--- config.mk ---
export PLATFORM = asap7
export DESIGN_NAME = csr_trap_ctrl
export DESIGN_NICKNAME = d
export VERILOG_FILES = /design/src/rtl/csr_pkg.sv /design/src/rtl/csr_trap_ctrl.sv
export SDC_FILE = /design/constraint.sdc
export NUM_CORES = 1
export LEC_CHECK = 0
export BUFFER_PORTS_ARGS = -buffer_cell BUFx4_ASAP7_75t_R
export CAP_MARGIN = 20
export CORE_MARGIN = 2.5
export CORE_UTILIZATION = 35
export CORNER = TC
export DETAILED_ROUTE_END_ITERATION = 8
export PLACE_DENSITY = 0.57
export SYNTH_ARGS = -nofsm -noshare
export SYNTH_HDL_FRONTEND = slang
export SYNTH_SLANG_ARGS = --single-unit
--- constraint.sdc ---
# times in ps, capacitances in fF
create_clock -name clk -period 560 [get_ports clk]
set_clock_uncertainty 20 [all_clocks]
set_input_delay 28 -clock clk [delete_from_list [all_inputs] [get_ports clk]]
set_output_delay 28 -clock clk [all_outputs]
set_load 5 [all_outputs]
--- src/rtl/csr_pkg.sv ---
// Shared definitions for the machine-mode CSR/trap sequencer: op encodings,
// CSR addresses, the ecall cause value, FSM states and request legality.
package csr_pkg;

  localparam logic [2:0] CSR_OP_RW    = 3'd0;
  localparam logic [2:0] CSR_OP_RS    = 3'd1;
  localparam logic [2:0] CSR_OP_RC    = 3'd2;
  localparam logic [2:0] CSR_OP_ECALL = 3'd3;
  localparam logic [2:0] CSR_OP_MRET  = 3'd4;

  localparam logic [11:0] CSR_MSTATUS = 12'h300;
  localparam logic [11:0] CSR_MTVEC   = 12'h305;
  localparam logic [11:0] CSR_MEPC    = 12'h341;
  localparam logic [11:0] CSR_MCAUSE  = 12'h342;

  // Environment call from M-mode
  localparam logic [31:0] ECALL_CAUSE = 32'hb;

  typedef enum logic [2:0] {
    IDLE,
    CREAD,
    CWRITE,
    TEPC,
    TCAUSE,
    TVEC,
    RREAD,
    DONE
  } csr_state_e;

  // Only the four trap-handling CSRs are implemented
  function automatic logic csr_addr_legal(input logic [11:0] addr);
    return (addr == CSR_MSTATUS) || (addr == CSR_MTVEC) ||
           (addr == CSR_MEPC)    || (addr == CSR_MCAUSE);
  endfunction

  // CSR ops need a supported address; ecall/mret ignore the address field
  function automatic logic csr_req_legal(input logic [2:0] op, input logic [11:0] addr);
    logic legal;
    case (op)
      CSR_OP_RW, CSR_OP_RS, CSR_OP_RC: legal = csr_addr_legal(addr);
      CSR_OP_ECALL, CSR_OP_MRET:       legal = 1'b1;
      default:                         legal = 1'b0;
    endcase
    return legal;
  endfunction

endpackage

--- src/rtl/csr_trap_ctrl.sv ---
// Sequences the CSR register-file ports for one csrrw/csrrs/csrrc/ecall/mret
// request at a time and returns the old CSR value or a PC redirect.
// After every response the unit spends one extra idle cycle with req_ready
// low, so consecutive requests are always separated by a bubble.
module csr_trap_ctrl
  import csr_pkg::*;
#(
  parameter int               XLEN        = 32,
  parameter logic [XLEN-1:0]  ECALL_CAUSE = XLEN'(csr_pkg::ECALL_CAUSE)
) (
  input  logic            clk,
  input  logic            rst,
  input  logic            req_valid,
  output logic            req_ready,
  input  logic [2:0]      req_op,
  input  logic [11:0]     req_csr_addr,
  input  logic [XLEN-1:0] req_src,
  input  logic            req_src_is_x0,
  input  logic [XLEN-1:0] req_pc,
  output logic [11:0]     r_csr_addr,
  output logic            r_csr_en,
  input  logic [XLEN-1:0] r_csr_data,
  output logic [11:0]     w_csr_addr,
  output logic [XLEN-1:0] w_csr_data,
  output logic            w_csr_en,
  output logic            resp_valid,
  output logic [XLEN-1:0] resp_rd_data,
  output logic            resp_redirect,
  output logic [XLEN-1:0] resp_redirect_pc,
  output logic            resp_illegal
);

  csr_state_e      state_q, state_d;
  logic [2:0]      op_q;
  logic [11:0]     addr_q;
  logic [XLEN-1:0] src_q;
  logic            src_x0_q;
  logic [XLEN-1:0] pc_q;
  logic [XLEN-1:0] data_q;
  logic            illegal_q;
  logic            bubble_q;
  logic            accept;
  logic            is_csr_op;
  logic [XLEN-1:0] new_val;

  assign accept    = req_valid && req_ready;
  assign is_csr_op = (op_q == CSR_OP_RW) || (op_q == CSR_OP_RS) || (op_q == CSR_OP_RC);

  // Read-modify-write result computed from the value latched in CREAD
  always_comb begin
    case (op_q)
      CSR_OP_RS: new_val = data_q | src_q;
      CSR_OP_RC: new_val = data_q & ~src_q;
      default:   new_val = src_q;
    endcase
  end

  // State register
  always_ff @(posedge clk or posedge rst) begin
    if (rst) state_q <= IDLE;
    else     state_q <= state_d;
  end

  // Request capture, read-data latch and post-response bubble flag
  always_ff @(posedge clk or posedge rst) begin
    if (rst) begin
      op_q      <= '0;
      addr_q    <= '0;
      src_q     <= '0;
      src_x0_q  <= 1'b0;
      pc_q      <= '0;
      data_q    <= '0;
      illegal_q <= 1'b0;
      bubble_q  <= 1'b0;
    end else begin
      bubble_q <= (state_q == DONE);
      if (accept) begin
        op_q      <= req_op;
        addr_q    <= req_csr_addr;
        src_q     <= req_src;
        src_x0_q  <= req_src_is_x0;
        pc_q      <= req_pc;
        illegal_q <= !csr_req_legal(req_op, req_csr_addr);
      end
      if (r_csr_en) data_q <= r_csr_data;
    end
  end

  // Next-state selection for each request type
  always_comb begin
    state_d = state_q;
    case (state_q)
      IDLE: begin
        if (accept) begin
          if (!csr_req_legal(req_op, req_csr_addr)) state_d = DONE;
          else begin
            case (req_op)
              CSR_OP_ECALL: state_d = TEPC;
              CSR_OP_MRET:  state_d = RREAD;
              default:      state_d = CREAD;
            endcase
          end
        end
      end
      CREAD:   state_d = CWRITE;
      CWRITE:  state_d = DONE;
      TEPC:    state_d = TCAUSE;
      TCAUSE:  state_d = TVEC;
      TVEC:    state_d = DONE;
      RREAD:   state_d = DONE;
      DONE:    state_d = IDLE;
      default: state_d = IDLE;
    endcase
  end

  // Port drive per state; everything idles at zero when not enabled
  always_comb begin
    req_ready        = (state_q == IDLE) && !bubble_q;
    r_csr_en         = 1'b0;
    r_csr_addr       = '0;
    w_csr_en         = 1'b0;
    w_csr_addr       = '0;
    w_csr_data       = '0;
    resp_valid       = 1'b0;
    resp_rd_data     = '0;
    resp_redirect    = 1'b0;
    resp_redirect_pc = '0;
    resp_illegal     = 1'b0;
    case (state_q)
      CREAD: begin
        r_csr_en   = 1'b1;
        r_csr_addr = addr_q;
      end
      CWRITE: begin
        if ((op_q == CSR_OP_RW) || !src_x0_q) begin
          w_csr_en   = 1'b1;
          w_csr_addr = addr_q;
          w_csr_data = new_val;
        end
      end
      TEPC: begin
        w_csr_en   = 1'b1;
        w_csr_addr = CSR_MEPC;
        w_csr_data = pc_q;
      end
      TCAUSE: begin
        w_csr_en   = 1'b1;
        w_csr_addr = CSR_MCAUSE;
        w_csr_data = ECALL_CAUSE;
      end
      TVEC: begin
        r_csr_en   = 1'b1;
        r_csr_addr = CSR_MTVEC;
      end
      RREAD: begin
        r_csr_en   = 1'b1;
        r_csr_addr = CSR_MEPC;
      end
      DONE: begin
        resp_valid   = 1'b1;
        resp_illegal = illegal_q;
        if (!illegal_q) begin
          if (is_csr_op) resp_rd_data = data_q;
          else begin
            resp_redirect    = 1'b1;
            resp_redirect_pc = data_q;
          end
        end
      end
      default: ;
    endcase
  end

endmodule

==> impl_summary.txt <==
----------------------------------------------------
[Critical path]
  Critical-path cell list ... BUFx3 -> OR3x2 -> NAND2x2 -> BUFx4
  Critical path startpoint ... state_q[2]
  Reg2Reg Launch Point ... state_q[2]
  Worst Path Required ... 512 ps
  Slowest stage cell on the critical path ... DFFASRHQNx1_ASAP7_75t_R
  Max Fanout on Critical Path ... 33
  Category of the worst setup path launch point ... flop
  Critical path endpoint category ... primary output
  Setup CP Type ... flop to primary output
  Max incr delay on CP ... 94 ps
  CP arrival ... 425 ps

[Yosys]
  Post-synthesis average cell area ... between 0.1 and 0.15 um^2
  Area share of xor/xnor cells in the synthesized design ... less than 1%
  Adder and majority gate portion of the synthesized area ... 0%
  Combinational family with the most area after synthesis ... compound AO/OA/AOI/OAI gates
  Post-synthesis register bit count ... 117
  Top cells by area, synth ... DFFASRHQNx1_ASAP7_75t_R, AO21x1_ASAP7_75t_R, OA21x2_ASAP7_75t_R, NOR2x1_ASAP7_75t_R, AND3x1_ASAP7_75t_R
  Number of standard cells after synthesis ... 751
  Count of warnings emitted by yosys ... 1
  Fraction of synthesis flops using an asynchronous set or reset pin ... 100%
  Top FF cell, synth ... DFFASRHQNx1_ASAP7_75t_R
  Synthesized-area fraction occupied by ao, oa, aoi and oai cells ... 26.4%
  Cell area after synthesis ... 98.7 um^2
  Share of the synthesized area in the top cell type ... about 45%
  Cell accounting for the most synthesized area ... DFFASRHQNx1_ASAP7_75t_R
  Count of unique library cells instantiated by Yosys ... 30
  Sequential area share after synthesis ... 45.0%
  Basic-gate share of the synthesized area counting and, or, nand and nor cells ... around 17%

[Min path]
  Worst Hold Class ... primary input to asynchronous set/reset pin

[CTS]
  Clock-pin slew reported for the worst setup and hold paths after clock tree synthesis ... 15 ps
  Maximum count of clock buffers along a single path ... 2
  H-tree depth reported by CTS ... 4
  Cell chosen for the clock root ... BUFx4_ASAP7_75t_R
  # clock sinks ... roughly 120
  Worst-skew pair later-pin latency ... 83 ps
  CTS tree ... done
  Number of clock buffers inserted by TritonCTS ... 17

[STA]
  FMAX ... 2110 MHz
  Post-route clock period utilization ... 84.5%
  Final Hold Viols ... 0
  Total negative slack ... 0 ps
  Pins Over Slew Limit ... 0
  Actual slew at the worst max-slew pin ... 256 ps
  Post-layout min period ... 473 ps
  Count of final setup violators ... 0
  Unrepaired setup endpoints after global routing ... false
  Worst relative slew slack ... 20.0%

[Finish]
  Ratio of cells with drive above 1 in the final layout ... 50.9%
  Diodes inserted ... 0
  Post-route insts no fill ... 1548
  Final layout net count ... between 1.5k and 2k
  Synthesis-to-layout area growth ... 58.8%

[Drt]
  Routed length per placed instance ... 2.24 um
  Drt total wl ... 3.47 mm
  Via density per instance ... roughly 6.3
  Detail Route Antenna Nets ... 0
  Number of vias in the routed layout ... 9771
  Detailed Route Iter0 Violations ... 185
  First drt pass iteration count ... 4
  Remaining routing DRC violations ... 0

[Floorplanning]
  X dimension of the die ... between 20 and 25 um
  Effective utilization at floorplan ... 35.8%
  FP Rows ... 61
  Vertical extent of the die ... 21.8 um
  Core Footprint ... approximately 280 um^2
  I/O Pins ... 241
  Die Footprint ... between 400 and 500 um^2

[Global routing]
  Wire length of the first global-routing pass ... 5.01 mm
  Via count of the first global-routing pass ... 8380
  Largest net degree at the start of global routing ... 70
  Overflow left after global routing ... 0
  All-layer global routing usage ... 8.37%

[Power]
  VDD IR max ... between 3 and 4 mV
  Power density over the cells ... 12600 nW/um^2
  LEAKAGE ... 131 nW

[Outcome]
  Status ... completed

[Place]
  HPWL after detailed placement ... 2.43 mm
  Global placer's final weighted congestion ... 0.540
  Count of input and output buffers ... 240
  Placed Cells incl. Taps ... 1175

[Job]
  Max-cap violations ... 0

----------------------------------------------------
## metal layers
layer | vias up | global-route usage [%] | wire length (um)
M7 | - | 0 | 0
M5 | 0 | 2.83 | 168
M4 | 136 | 4.78 | 450
M6 | 0 | 0 | 0
M1 | 3715 | - | -
M2 | 5254 | 19.0 | 1360
M3 | 666 | 14.8 | 1490
## area by class of cell
type | instances | area [um^2]
fillers | 1598 | 119
repair buffers | 591 | 50.4
flip-flops and latches | 117 | 44.4
multi-input cells | 459 | 43.3
tie cells | 117 | 5.12
inverters | 111 | 4.91
clock buffers | 22 | 4.23
well taps | 122 | 3.56
clock inverters | 9 | 0.816
## timing repair
item | CTS | global route
resized for setup | 0 | 0
hold buffers | 243 | 99
hold endpoints to repair | 175 | 98
setup buffers | 0 | 0
setup endpoints to repair | 0 | 0
## state kept, by name (all words and copies together), names as in the netlist
register	flops
src_q	32
addr_q	12
op_q	3
data_q	32
pc_q	32
bubble_q	1
illegal_q	1
src_x0_q	1
state_q	3
## final timing paths
path                            depth (start not counted)  slack (ps)    endpoint
worst max-delay path                                    4          87    r_csr_en
worst min-delay path                                    4         0.4    pc_q[11]
worst max register to register                          6         147    src_x0_q
worst min register to register                          3          70    src_x0_q
min in group clk                                        5           3  data_q[26]
max in group asynchronous                               5         364    pc_q[22]
## stage by stage
stage	power [mW]	worst slack, ps	hold slack (ps)	util, %	cell area (um^2)
global placement	1.51	190	40.4	46.0	127
floorplan	1.31	199	15.9	-	104
global route	2.04	73.1	-0.267	56.8	157
detailed placement	1.51	186	40.6	46.0	127
finish	1.97	86.7	0.421	56.8	157
CTS	1.92	96.9	-45.9	54.2	149
## cells by family (layout without fill, tap and decap cells)
| kind of cell | Yosys count | count (layout) |
|---|---|---|
| compound gates | 266 | 266 |
| xor+xnor | 1 | 1 |
| buf+inv | 174 | 733 |
| flops | 117 | 117 |
| other cells | 1 | 117 |
| simple gates | 192 | 192 |
## cell usage after synthesis, types with 2 or more instances
master / instances
AND2x2_ASAP7_75t_R: 6
AND3x1_ASAP7_75t_R: 66
AO21x1_ASAP7_75t_R: 137
AO221x2_ASAP7_75t_R: 3
AO32x1_ASAP7_75t_R: 29
BUFx2_ASAP7_75t_R: 37
BUFx3_ASAP7_75t_R: 9
BUFx6f_ASAP7_75t_R: 16
DFFASRHQNx1_ASAP7_75t_R: 117
INVx1_ASAP7_75t_R: 109
INVx2_ASAP7_75t_R: 2
NAND2x1_ASAP7_75t_R: 22
NAND2x2_ASAP7_75t_R: 2
NOR2x1_ASAP7_75t_R: 84
OA211x2_ASAP7_75t_R: 5
OA21x2_ASAP7_75t_R: 81
OAI21x1_ASAP7_75t_R: 7
OR3x1_ASAP7_75t_R: 6
OR3x2_ASAP7_75t_R: 2
## where the power goes
part / internal (mW) / leakage [nW] / switching [mW]
sequential: 0.442 / 21.2 / 0.101
clock: 0.163 / 7.23 / 0.113
combinational: 0.596 / 103 / 0.556
## worst max-delay path, delay by kind of cell, from the launching register on
family	cells	cell delay (ps)
buffers and inverters	2	113
AND/OR/NAND/NOR	2	110
flip-flops	1	94
## cell usage in the layout, fill, tap and decap left out, types with 3 or more instances in the layout
master and instances:
AND2x2_ASAP7_75t_R 6, AND3x1_ASAP7_75t_R 66, AO21x1_ASAP7_75t_R 137, AO221x2_ASAP7_75t_R 3
AO32x1_ASAP7_75t_R 29, BUFx10_ASAP7_75t_R 20, BUFx2_ASAP7_75t_R 343, BUFx3_ASAP7_75t_R 7
BUFx4_ASAP7_75t_R 241, DFFASRHQNx1_ASAP7_75t_R 117, INVx1_ASAP7_75t_R 108, INVx3_ASAP7_75t_R 4
INVx5_ASAP7_75t_R 3, NAND2x1_ASAP7_75t_R 22, NOR2x1_ASAP7_75t_R 84, OA211x2_ASAP7_75t_R 5
OA21x2_ASAP7_75t_R 81, OAI21x1_ASAP7_75t_R 7, OR3x1_ASAP7_75t_R 6, TIEHIx1_ASAP7_75t_R 117
Note: power is estimated with default switching activity, not from simulation.
